==> config.mk <==
export PLATFORM = ihp-sg13g2
export DESIGN_NAME = imm_decode_stage
export DESIGN_NICKNAME = d
export VERILOG_FILES = /design/src/rtl/imm_decode_pkg.sv /design/src/rtl/imm_decode_stage_extract.sv /design/src/rtl/imm_decode_stage.sv
export SDC_FILE = /design/constraint.sdc
export NUM_CORES = 1
export LEC_CHECK = 0
export BUFFER_PORTS_ARGS = -buffer_cell sg13g2_buf_1
export CAP_MARGIN = 20
export CORE_ASPECT_RATIO = 0.9
export CORE_MARGIN = 20
export CORE_UTILIZATION = 50
export CTS_CLUSTER_DIAMETER = 100
export DETAILED_ROUTE_END_ITERATION = 10
export HOLD_SLACK_MARGIN = 0.12
export PLACE_DENSITY_LB_ADDON = 0.05
export SLEW_MARGIN = 5
export SYNTH_ARGS = -nofsm -noshare
export SYNTH_HDL_FRONTEND = slang
export SYNTH_SLANG_ARGS = --single-unit
==> constraint.sdc <==
create_clock -name clk -period 3.4 [get_ports clk]
set_input_delay 0.17 -clock clk [delete_from_list [all_inputs] [get_ports clk]]
set_output_delay 0.17 -clock clk [all_outputs]
set_load 0.1 [all_outputs]
==> src/rtl/imm_decode_pkg.sv <==
// Shared opcodes, immediate-format codes and the packed entry width for the imm_decode stage.
// Optional feature macro: IMM_DECODE_CSR_EN (CSR zimm immediates).
`define IMM_DECODE_ENTRY_W(xlen, tagw) (3*(xlen) + 3 + (tagw))

package imm_decode_pkg;

  localparam logic [6:0] LOAD      = 7'b0000011;
  localparam logic [6:0] STORE     = 7'b0100011;
  localparam logic [6:0] BRANCH    = 7'b1100011;
  localparam logic [6:0] JAL       = 7'b1101111;
  localparam logic [6:0] JALR      = 7'b1100111;
  localparam logic [6:0] LUI       = 7'b0110111;
  localparam logic [6:0] AUIPC     = 7'b0010111;
  localparam logic [6:0] OP_IMM    = 7'b0010011;
  localparam logic [6:0] OP_IMM_32 = 7'b0011011;
  localparam logic [6:0] SYSTEM    = 7'b1110011;

  typedef enum logic [2:0] {
    FMT_NONE = 3'd0,
    FMT_I    = 3'd1,
    FMT_S    = 3'd2,
    FMT_B    = 3'd3,
    FMT_U    = 3'd4,
    FMT_J    = 3'd5,
    FMT_SH   = 3'd6,
    FMT_Z    = 3'd7
  } fmt_e;

endpackage

==> src/rtl/imm_decode_stage_extract.sv <==
// Combinational RV32I/RV64I immediate extraction and format classification.
// Optional feature macro: IMM_DECODE_CSR_EN.
module imm_extract
  import imm_decode_pkg::*;
#(
  parameter int XLEN = 32
) (
  input  logic [31:0]     instr,
  output logic [XLEN-1:0] imm,
  output fmt_e            fmt
);

  logic [6:0]      opcode;
  logic [2:0]      funct3;
  logic [XLEN-1:0] imm_i, imm_s, imm_b, imm_u, imm_j, imm_sh, imm_sh5;

  assign opcode  = instr[6:0];
  assign funct3  = instr[14:12];
  assign imm_i   = XLEN'($signed(instr[31:20]));
  assign imm_s   = XLEN'($signed({instr[31:25], instr[11:7]}));
  assign imm_b   = XLEN'($signed({instr[31], instr[7], instr[30:25], instr[11:8], 1'b0}));
  assign imm_j   = XLEN'($signed({instr[31], instr[19:12], instr[20], instr[30:21], 1'b0}));
  assign imm_u   = XLEN'($signed({instr[31:12], 12'h000}));
  assign imm_sh5 = XLEN'(instr[24:20]);
  assign imm_sh  = (XLEN == 64) ? XLEN'(instr[25:20]) : imm_sh5;

`ifdef IMM_DECODE_CSR_EN
  logic [XLEN-1:0] imm_z;
  assign imm_z = XLEN'(instr[19:15]);
`endif

  always_comb begin
    imm = '0;
    fmt = FMT_NONE;
    case (opcode)
      OP_IMM: begin
        if (funct3[1:0] == 2'b01) begin
          imm = imm_sh;
          fmt = FMT_SH;
        end else begin
          imm = imm_i;
          fmt = FMT_I;
        end
      end
      LOAD, JALR: begin
        imm = imm_i;
        fmt = FMT_I;
      end
      STORE: begin
        imm = imm_s;
        fmt = FMT_S;
      end
      BRANCH: begin
        imm = imm_b;
        fmt = FMT_B;
      end
      JAL: begin
        imm = imm_j;
        fmt = FMT_J;
      end
      LUI, AUIPC: begin
        imm = imm_u;
        fmt = FMT_U;
      end
      OP_IMM_32: begin
        // Word shifts keep a 5-bit shamt even on RV64.
        if (XLEN == 64) begin
          if (funct3[1:0] == 2'b01) begin
            imm = imm_sh5;
            fmt = FMT_SH;
          end else begin
            imm = imm_i;
            fmt = FMT_I;
          end
        end
      end
`ifdef IMM_DECODE_CSR_EN
      SYSTEM: begin
        if (funct3[2]) begin
          imm = imm_z;
          fmt = FMT_Z;
        end
      end
`endif
      default: ;
    endcase
  end

endmodule

==> src/rtl/imm_decode_stage.sv <==
// Registered immediate-decode stage with pc+imm precompute and a 2-entry (output + skid) elastic buffer.
// Optional feature macro: IMM_DECODE_CSR_EN (passed through to imm_extract).
module imm_decode_stage
  import imm_decode_pkg::*;
#(
  parameter int XLEN  = 32,
  parameter int TAG_W = 4
) (
  input  logic             clk,
  input  logic             rst,
  input  logic             flush_i,
  input  logic             valid_i,
  output logic             ready_o,
  input  logic [31:0]      instr_i,
  input  logic [XLEN-1:0]  pc_i,
  input  logic [TAG_W-1:0] tag_i,
  output logic             valid_o,
  input  logic             ready_i,
  output logic [XLEN-1:0]  imm_o,
  output logic [2:0]       fmt_o,
  output logic [XLEN-1:0]  target_o,
  output logic [XLEN-1:0]  pc_o,
  output logic [TAG_W-1:0] tag_o
);

  localparam int EW = `IMM_DECODE_ENTRY_W(XLEN, TAG_W);

  logic [XLEN-1:0] imm;
  fmt_e            fmt;
  logic [EW-1:0]   in_entry, out_entry, skid_entry;
  logic            out_valid, skid_valid;
  logic            acc_in, out_free;

  imm_extract #(.XLEN(XLEN)) u_extract (
    .instr (instr_i),
    .imm   (imm),
    .fmt   (fmt)
  );

  assign in_entry = {imm, fmt, pc_i + imm, pc_i, tag_i};
  assign acc_in   = valid_i && ready_o;
  assign out_free = !out_valid || ready_i;

  // ready_o is low whenever skid is occupied, so acc_in never coincides with skid refill into output.
  always_ff @(posedge clk) begin
    if (rst) begin
      out_valid  <= 1'b0;
      skid_valid <= 1'b0;
      out_entry  <= '0;
      skid_entry <= '0;
    end else if (flush_i) begin
      out_valid  <= 1'b0;
      skid_valid <= 1'b0;
    end else if (out_free) begin
      if (skid_valid) begin
        out_entry  <= skid_entry;
        out_valid  <= 1'b1;
        skid_valid <= 1'b0;
      end else if (acc_in) begin
        out_entry <= in_entry;
        out_valid <= 1'b1;
      end else begin
        out_valid <= 1'b0;
      end
    end else if (acc_in) begin
      skid_entry <= in_entry;
      skid_valid <= 1'b1;
    end
  end

  assign {imm_o, fmt_o, target_o, pc_o, tag_o} = out_entry;
  assign valid_o = out_valid;
  assign ready_o = !skid_valid;

endmodule

==> flow_summary.yaml, run 1 <==
floorplanning:
  row_count: 52
  die_x_um: 264
  core-area_um2: 43900
  ios: 178
  start_util: 0.513
  dieArea_um2: 63600
  die_y_um: 241
  tapCellCount: 0
timing:
  setup_viol: 0
  max_freq_mhz: 329
  max_slew_margin: 0.802
  hold_viol: 0
  setup_tns_ns: 0
  drv_fanout: 0
  fin_crit_ns: 3.04
  finalClockSkew_ns: 0.00813
  post-route-period-util: 0.895
  rsz0062_at_grt: "false"
  final_max_slew_viol_count: 0
  tightest_slew_ns: 0.495
critical_path:
  worstPathRequired_ns: 3.58
  cpPeakStageDelay_ns: 0.39
  worstSetupPathType: "input port to flip-flop"
  crit_fanout: 8
  end_kind: "flip-flop"
  crit_buf_inv: 1
  cp_top_family: "compound AO/OA/AOI/OAI gates"
  startpoint_type: "input port"
  cp_cell_sequence: "buf_1, nand3b_1, nor4_2, a221oi_1, nand2b_2, a21oi_2, nor4_1, a221oi_1, or4_1, a21oi_2, a221oi_1, o21ai_1, a21oi_2, mux2_1, a21o_1"
  cp_slowest_cell: "nor4_2"
  worstPathArrival_ns: 3.23
global_route:
  grt_pass1_wl_um: 81600
  antenna_found_initial: 0
  grt_pass1_vias: 12000
  gr-total-overflow: 0
  grtUsageTotal: 0.109
  grt_max_degree: 9
clock_network:
  htree_levels: 2
  cts.clk_slew.worst_paths_ns: 0.03
  cts_tree: "built"
  cts_setup_buffers: 0
  cts_num_sinks: 208
  ctsRootBufferMaster: "buf_8"
  cts_buffer_depth: 3
  clk_latency_ns: 0.31
  numCtsBuffers: 31
synthesis:
  syn_avg_cell_area_um2: 14.2
  synth_cell_type_count: 37
  synth-main-ff-cell: "dfrbpq_1"
  syn_inst: 1582
  ys_seq_area_frac: 0.453
  yosys.area.top_type: "dfrbpq_1"
  synth_top_area_share: 0.453
  synthTopCellsByArea: "dfrbpq_1 (45%), nand2_1 (8.5%), nor2_1 (8.4%)"
  syn_area_um2: 22500
  yosysWarnings: 1
  ys_seq_elements: 208
placement:
  dp.cells: 1980
  dpl.hpwl_um: 43800
  placed_area_um2: 25200
  io_buffers: 177
  gp_congestion: 0.533
detailed_routing:
  drc_errors: 0
  drt_iter0_drc: 599
  antenna_left: 0
  vias_per_cell: 5.78
  wl_um: 53300
  vias: 11800
  dr.pass1.iters: 5
  wl_per_cell_um: 26.2
power_and_ir_drop:
  design_power_total_mw: 6.07
  p_per_area_nw_per_um2: 225
  p_leak_nw: 1170
  ir_drop_mv: 4.19
finish:
  nNetsFinal: 2111
  drive_gt1_frac: 0.0245
  fin_cells: 2038
  diodes: 0
  fillers: 2416
  final_area_um2: 27000
  final_util: 0.616
  syn_to_final_growth_pct: 20.1
worst_hold_path:
  hold_class: "input port to flip-flop"
status:
  status: "finished clean"
run:
  max-cap-violations: 0
[what timing repair did]
item,CTS,global route
hold endpoints to repair,24,1
hold buffers,24,1
resized for setup,0,0
[state kept, by name, indices dropped and copies added, names as in the netlist]
register	cells
out_entry	103
skid_entry	103
skid_valid	1
valid_o	1
[cell type report]
class | count | area (um^2) | share of cell area
timing repair buffer | 356 | 2810 | 0.104
inverter | 24 | 131 | 0.00483
tie | 208 | 1510 | 0.0558
clock buffer | 33 | 1390 | 0.0513
sequential | 208 | 10200 | 0.377
multi-input combinational | 1209 | 11000 | 0.407
[stage by stage]
| step | setup WS [ns] | hold slack, ns |
|---|---|---|
| finish | 0.356 | 0.136 |
| global route | 0.112 | 0.135 |
| CTS | 0.411 | 0.121 |
| detailed placement | 0.0997 | 0.285 |
| global placement | 0.184 | 0.281 |
| floorplan | 0.838 | 0.274 |
[cells in the final DEF (no fill, tap or decap), types with 28 or more instances in the layout]
master / instances
o21ai_1: 118
dfrbpq_1: 208
nor2_1: 260
and2_1: 32
nand2_1: 265
a21oi_1: 186
buf_1: 329
nor3_1: 80
mux2_1: 36
xnor2_1: 35
tiehi: 208
buf_16: 28
[cell usage after synthesis, types with 2 or more instances]
master / n
nand2_1: 265
nor2_1: 260
dfrbpq_1: 208
a21oi_1: 186
o21ai_1: 118
buf_1: 117
nor3_1: 80
mux2_1: 36
xnor2_1: 35
and2_1: 32
nand3_1: 25
inv_1: 24
nor2b_1: 19
nand2b_1: 18
nand4_1: 17
a21o_1: 16
a22oi_1: 16
xor2_1: 16
a221oi_1: 13
or2_1: 13
buf_2: 9
buf_4: 9
nand3b_1: 9
and4_1: 7
a21oi_2: 6
buf_8: 5
or3_1: 5
or4_1: 4
and3_1: 3
nor2_2: 3
nand2b_2: 2
[power by group]
group          internal [mW]  total, mW  switching [mW]
registers               3.40       3.42          0.0214
clock network           1.30       2.02           0.727
logic                  0.157      0.631           0.475
total                   4.85       6.07            1.22
[final timing paths]
kind,from,to,slack [ns],depth (start not counted)
setup / recovery,instr_i[3],out_entry[67],0.36,15
hold / removal,pc_i[19],skid_entry[23],0.14,3
setup reg to reg,skid_valid,out_entry[18],1.42,9
hold reg to reg,out_entry[64],out_entry[64],0.29,2
[tightest hold or removal path: stages]
cell and delay, ns:
buf_1 0.12, nand2_1 0.06, a21oi_1 0.06
[routing by layer]
metal   routed length [um]  track usage  up-vias
Metal1                   -            -     6144
Metal2               25700        0.250     5350
Metal3               26000        0.190      280
Metal4                1690     0.000136        2
Metal5                   2            0        -
[kinds of logic (layout without fill, tap and decap cells)]
group                     Yosys count  count (layout)  synth area share
AOI/OAI and AO/OA                 355             355             0.151
xor gates and xnor gates           51              51            0.0329
buffers and inverters             164             413            0.0582
DFF                               208             208             0.453
muxes                              36              36            0.0290
other                               1             208          0.000322
and+or+nand+nor                   767             767             0.275
(Power assumes the default switching activity.)
==> run 2, diff against run 1 <==
--- a/config.mk
+++ b/config.mk
@@ -5,6 +5,7 @@
 export SDC_FILE = /design/constraint.sdc
 export NUM_CORES = 1
 export LEC_CHECK = 0
+export ABC_AREA = 0
 export BUFFER_PORTS_ARGS = -buffer_cell sg13g2_buf_1
 export CAP_MARGIN = 20
 export CORE_ASPECT_RATIO = 0.9
@@ -14,6 +15,7 @@
 export DETAILED_ROUTE_END_ITERATION = 10
 export HOLD_SLACK_MARGIN = 0.12
 export PLACE_DENSITY_LB_ADDON = 0.05
+export SETUP_SLACK_MARGIN = 0.05
 export SLEW_MARGIN = 5
 export SYNTH_ARGS = -nofsm -noshare
 export SYNTH_HDL_FRONTEND = slang
==> constraint.sdc (replaced) <==
create_clock -name clk -period 3.7 [get_ports clk]
set_input_delay 0.185 -clock clk [delete_from_list [all_inputs] [get_ports clk]]
set_output_delay 0.185 -clock clk [all_outputs]
set_load 0.1 [all_outputs]
==> run 2 against run 1 <==
Effect of this change:
- sequential share of layout area grew 0.13 points
- worst setup slack gained 0.22 ns
- die area stayed put
- clock power down 8%
- worst hold slack gained 0.0093 ns
- first-iteration DRC count fell by 2.3%
- critical path depth up 1
- total power is 8.1% lower
- largest cell class unchanged
==> flow_summary.yaml, run 2 (synthesis gave the netlist of run 1 again) <==
floorplanning:
  core-area_um2: 43900
  row_count: 52
  dieArea_um2: 63600
  tapCellCount: 0
  start_util: 0.513
  die_y_um: 241
  die_x_um: 264
  ios: 178
timing:
  setup_tns_ns: 0
  rsz0062_at_grt: "false"
  max_slew_margin: 0.737
  tightest_slew_ns: 0.660
  fin_hold_ws_ns: 0.146
  fin_crit_ns: 3.13
  hold_viol: 0
  final_max_slew_viol_count: 0
  finalClockSkew_ns: 0.0128
  post-route-period-util: 0.845
  max_freq_mhz: 320
  setup_viol: 0
  drv_fanout: 0
clock_network:
  ctsRootBufferMaster: "buf_8"
  numCtsBuffers: 31
  cts_num_sinks: 208
  cts_tree: "built"
  htree_levels: 2
  clk_latency_ns: 0.31
  cts_setup_buffers: 0
  cts_buffer_depth: 3
  ctsResizeCount: 0
  cts.clk_slew.worst_paths_ns: 0.03
global_route:
  grtUsageTotal: 0.109
  antenna_found_initial: 0
  grt_pass1_vias: 12000
  gr-total-overflow: 0
  grt_pass1_wl_um: 82200
  grt_max_degree: 9
critical_path:
  cp_slowest_cell: "or4_1"
  worstPathRequired_ns: 3.89
  end_kind: "flip-flop"
  worstPathArrival_ns: 3.31
  startpoint_type: "input port"
  cp_cell_sequence: "buf_1, nand3b_1, or3_1, nand3_1, buf_1, and2_1, nor2_1, nor4_1, a221oi_1, or4_1, a21oi_2, a221oi_1, o21ai_1, a21oi_2, mux2_1, a21o_1"
  rrSetupSlack_ns: 1.76
  worstSetupPathType: "input port to flip-flop"
  crit_fanout: 8
  cpPeakStageDelay_ns: 0.33
power_and_ir_drop:
  p_sw_frac: 0.202
  ir_drop_mv: 5.60
  p_per_area_nw_per_um2: 207
  p_int_mw: 4.45
  p_leak_nw: 1180
  p_sw_mw: 1.13
  combPwrFrac: 0.104
  p_seq_frac: 0.563
  power.share.clock: 0.334
finish:
  syn_to_final_growth_pct: 19.7
  most-common-layout-cells: "buf_1 (322), nand2_1 (265), nor2_1 (260)"
  nNetsFinal: 2102
  diodes: 0
  fin_cells: 2029
  drive_gt1_frac: 0.0251
  final_common_cell: "buf_1"
  top_regs: "out_entry x103, skid_entry x103"
  fillers: 2391
detailed_routing:
  routed.top_layer: "Metal4"
  metal2Wirelength_um: 26100
  dr.pass1.iters: 5
  wl_metal4_um: 1430
  wl_um: 53600
  vias_per_cell: 5.76
  drt_iter0_drc: 585
  vias: 11700
  antenna_left: 0
  drc_errors: 0
  dr_wl_metal3_um: 26000
  wl_per_cell_um: 26.4
worst_hold_path:
  hold_class: "input port to flip-flop"
run:
  max-cap-violations: 0
placement:
  dp.cells: 1974
  gp_congestion: 0.535
  io_buffers: 177
  dpl.hpwl_um: 43900
status:
  status: "finished clean"
[run 2: through the flow]
| step | utilization | worst slack, ns | area, um^2 | power, mW |
|---|---|---|---|---|
| final | 0.614 | 0.572 | 26900 | 5.58 |
| after global routing | 0.614 | 0.355 | 26900 | 5.72 |
| after CTS | 0.614 | 0.656 | 26900 | 5.60 |
| after detailed placement | 0.574 | 0.337 | 25200 | 3.73 |
| after global placement | 0.574 | 0.425 | 25200 | 3.72 |
| after floorplan | - | 1.12 | 24000 | 3.58 |
[run 2: cell type report]
| type | instances | area (um^2) | share of cell area |
|---|---|---|---|
| clock buffers | 33 | 1390 | 0.0515 |
| inverters | 24 | 131 | 0.00485 |
| multi-input cells | 1209 | 11000 | 0.408 |
| flip-flops and latches | 208 | 10200 | 0.378 |
| tie cells | 208 | 1510 | 0.0560 |
| repair buffers | 347 | 2720 | 0.101 |
[run 2: metal layers]
metal / track usage / up-vias
Metal1: - / 6132
Metal2: 0.250 / 5323
Metal3: 0.192 / 231
Metal5: 0 / -
Metal4: 0.000273 / 0
[run 2: worst paths after layout]
check,from,endpoint,cells after the start
setup / recovery,instr_i[3],out_entry[67],16
hold / removal,rst,skid_entry[35],2
setup reg to reg,skid_valid,out_entry[84],7
hold reg to reg,out_entry[87],out_entry[87],2
[run 2: timing repair]
action,4_1_cts,5_1_grt
endpoints found under the hold margin,21,0
endpoints found under the setup margin,0,0
hold buffers,22,0
[run 2: power by group through the flow]
stage	Combinational, mW	Sequential [mW]	Clock, mW
final	0.578	3.14	1.86
after global routing	0.626	3.14	1.95
after CTS	0.576	3.14	1.88
after detailed placement	0.560	3.17	0
after global placement	0.558	3.17	0
after floorplan	0.239	3.34	0
[run 2: critical path: cells and delay by family]
family / cells / cell delay (ns)
AOI/OAI and AO/OA: 6 / 1.10
buffers and inverters: 2 / 0.30
muxes: 1 / 0.16
and+or+nand+nor: 7 / 1.57
==> run 3, diff against run 2 <==
--- a/config.mk
+++ b/config.mk
@@ -5,7 +5,7 @@
 export SDC_FILE = /design/constraint.sdc
 export NUM_CORES = 1
 export LEC_CHECK = 0
-export ABC_AREA = 0
+export ABC_AREA = 1
 export BUFFER_PORTS_ARGS = -buffer_cell sg13g2_buf_1
 export CAP_MARGIN = 20
 export CORE_ASPECT_RATIO = 0.9
==> constraint.sdc (replaced) <==
create_clock -name clk -period 2.7 [get_ports clk]
set_input_delay 0.135 -clock clk [delete_from_list [all_inputs] [get_ports clk]]
set_output_delay 0.135 -clock clk [all_outputs]
set_load 0.1 [all_outputs]
==> run 3 against run 2 <==
Effect of this change:
- clock skew fell by 0.0034 ns
- combinational power increased by 34%
- die area fell by 8.2%
- clock power is 37% higher
- clock-buffer cell count is the same
- routed wire length is 12% lower
- register-to-register slack got worse by 0.90 ns
- synthesized cell count fell by 14%
- synthesized area down 9.7%
==> flow_summary.yaml, run 3 <==
status:
  status: "finished clean"
critical_path:
  end_kind: "flip-flop"
  r2r-start: "skid_valid"
  crit_fanout: 4
  cp-endpoint: "out_entry[63]"
  rrSetupSlack_ns: 0.86
  reg2reg_depth: 10
  worstReg2RegEnd: "skid_entry[64]"
  startpoint: "instr_i[2]"
  worstPathArrival_ns: 2.72
  crit_top_cell: "nand2_2"
  worstSetupPathType: "input port to flip-flop"
  cp_slowest_cell: "a22oi_1"
  worstPathRequired_ns: 2.88
  cpPeakStageDelay_ns: 0.17
  startpoint_type: "input port"
timing:
  max_freq_mhz: 395
  drv_fanout: 0
  hold_viol: 0
  tightest_slew_ns: 0.476
  setup_viol: 0
  finalClockSkew_ns: 0.00938
  rsz0062_at_grt: "true"
  max_slew_margin: 0.810
  final_max_slew_viol_count: 0
  fin_crit_ns: 2.53
  post-route-period-util: 0.939
clock_network:
  cts_tree: "built"
  clk_latency_ns: 0.31
  cts_num_sinks: 208
  numCtsBuffers: 31
  ctsRootBufferMaster: "buf_8"
  htree_levels: 2
  cts.clk_slew.worst_paths_ns: 0.03
  cts_buffer_depth: 3
detailed_routing:
  antenna_left: 0
  vias_per_cell: 5.48
  vias: 10700
  drc_errors: 0
  wl_um: 47300
  wl_per_cell_um: 24.2
  dr.pass1.iters: 5
  drt_iter0_drc: 561
synthesis:
  ys_seq_area_frac: 0.501
  synth-compound-area-share: 0.262
  synth_most_common_cell: "a21oi_1"
  syn_avg_cell_area_um2: 14.9
  synth_cell_type_count: 29
  yosys.area.top_type: "dfrbpq_1"
  syn_area_um2: 20300
  synth_comb_area_leader: "compound AO/OA/AOI/OAI gates"
  syn_inst: 1365
  synthSimpleGateAreaFrac: 0.142
  synth_top_area_share: 0.501
  synth.mux.area_fraction: 0
  ys_seq_elements: 208
  synthXorXnorAreaFrac: 0.0193
  synthTopCellsByArea: "dfrbpq_1 (50%), a21oi_1 (13%), o21ai_1 (9.6%)"
  synth-main-ff-cell: "dfrbpq_1"
  synth_commonest_cells: "a21oi_1 (302), o21ai_1 (214), dfrbpq_1 (208)"
  yosysWarnings: 1
placement:
  io_buffers: 177
  dp.cells: 1867
  dpl.hpwl_um: 37900
  gp_congestion: 0.570
  placed_area_um2: 23800
global_route:
  grt_pass1_vias: 10800
  antenna_found_initial: 0
  grt_pass1_wl_um: 72800
  gr-total-overflow: 0
  grtUsageTotal: 0.105
  grt_max_degree: 9
floorplanning:
  ios: 178
  dieArea_um2: 58400
  die_x_um: 253
  start_util: 0.517
  tapCellCount: 0
  die_y_um: 231
  core-area_um2: 39300
  row_count: 49
power_and_ir_drop:
  p_leak_nw: 968
  p_sw_frac: 0.199
  p_seq_frac: 0.566
  design_power_total_mw: 7.65
  p_sw_mw: 1.52
  p_per_area_nw_per_um2: 294
  p_int_mw: 6.12
  combPwrFrac: 0.101
  ir_drop_mv: 3.26
  power.share.clock: 0.333
finish:
  final_common_cell: "buf_1"
  fin_cells: 1952
  final_area_um2: 26000
  nNetsFinal: 2025
  most-common-layout-cells: "buf_1 (393), a21oi_1 (301), o21ai_1 (214)"
  syn_to_final_growth_pct: 28.0
  fillers: 2016
  drive_gt1_frac: 0.0661
  diodes: 0
  top_regs: "out_entry x103, skid_entry x103"
worst_hold_path:
  hold_class: "input port to flip-flop"
run:
  max-cap-violations: 0
==> run 3: area by class of cell <==
class                           instances  area [um^2]  area share
Inverter                              122          689      0.0265
Tie cell                              208         1510      0.0580
Timing Repair Buffer                  440         3610       0.139
Multi-Input combinational cell        941         8640       0.332
Clock buffer                           33         1390      0.0533
Sequential cell                       208        10200       0.392
==> run 3: logic make-up (layout without fill, tap and decap cells) <==
kind of cell | Yosys count | in the layout
AOI/OAI and AO/OA | 565 | 565
other | 1 | 208
DFF | 208 | 208
buffers and inverters | 215 | 595
and+or+nand+nor | 349 | 349
xor gates and xnor gates | 27 | 27
==> run 3: worst max-delay path: cells and delay by family <==
family	cells	cell delay, ns
simple gates	27	1.79
buf+inv	5	0.37
xor+xnor	1	0.11
compound gates	3	0.35
==> run 3: stage by stage <==
stage | hold slack, ns | setup slack, ns | util | setup TNS [ns]
3_3_place_gp | 0.272 | -0.0303 | 0.606 | -0.0668
3_5_place_dp | 0.277 | -0.140 | 0.606 | -1.04
6_report | 0.127 | 0.166 | 0.662 | 0
4_1_cts | 0.121 | 0.187 | 0.658 | 0
5_1_grt | 0.135 | -0.00208 | 0.662 | -0.00215
2_1_floorplan | 0.259 | 0.282 | - | 0
==> run 3: power groups by stage <==
stage                     logic (mW)  registers [mW]  clock network (mW)
after floorplan                0.282            4.62                   0
after global placement         0.723            4.36                   0
after detailed placement       0.728            4.36                   0
after CTS                      0.765            4.33                2.56
after global routing           0.841            4.33                2.67
final                          0.775            4.33                2.54
==> run 3: timing repair <==
item                                   in CTS  in global routing
hold buffers                               40                  0
setup endpoints to repair                   0                 15
setup buffers                               0                 12
gates resized for setup                     0                 15
endpoints found under the hold margin      44                  0
==> run 3: worst min path at each step <==
stage / slack (ns) / cells after the start / startpoint / end
detailed placement: 0.28 / 2 / out_entry[0] / out_entry[0]
floorplan: 0.26 / 2 / pc_i[19] / skid_entry[23]
global route: 0.13 / 3 / pc_i[2] / skid_entry[6]
CTS: 0.12 / 3 / pc_i[2] / skid_entry[6]
finish: 0.13 / 3 / pc_i[2] / skid_entry[6]
global placement: 0.27 / 2 / out_entry[0] / out_entry[0]
==> run 3: per-layer routing <==
metal | track usage | vias up | wire length, um
Metal5 | 0.000117 | - | 5
Metal4 | 0.000815 | 4 | 1410
Metal3 | 0.171 | 207 | 21500
Metal2 | 0.256 | 4786 | 24400
Metal1 | - | 5708 | -
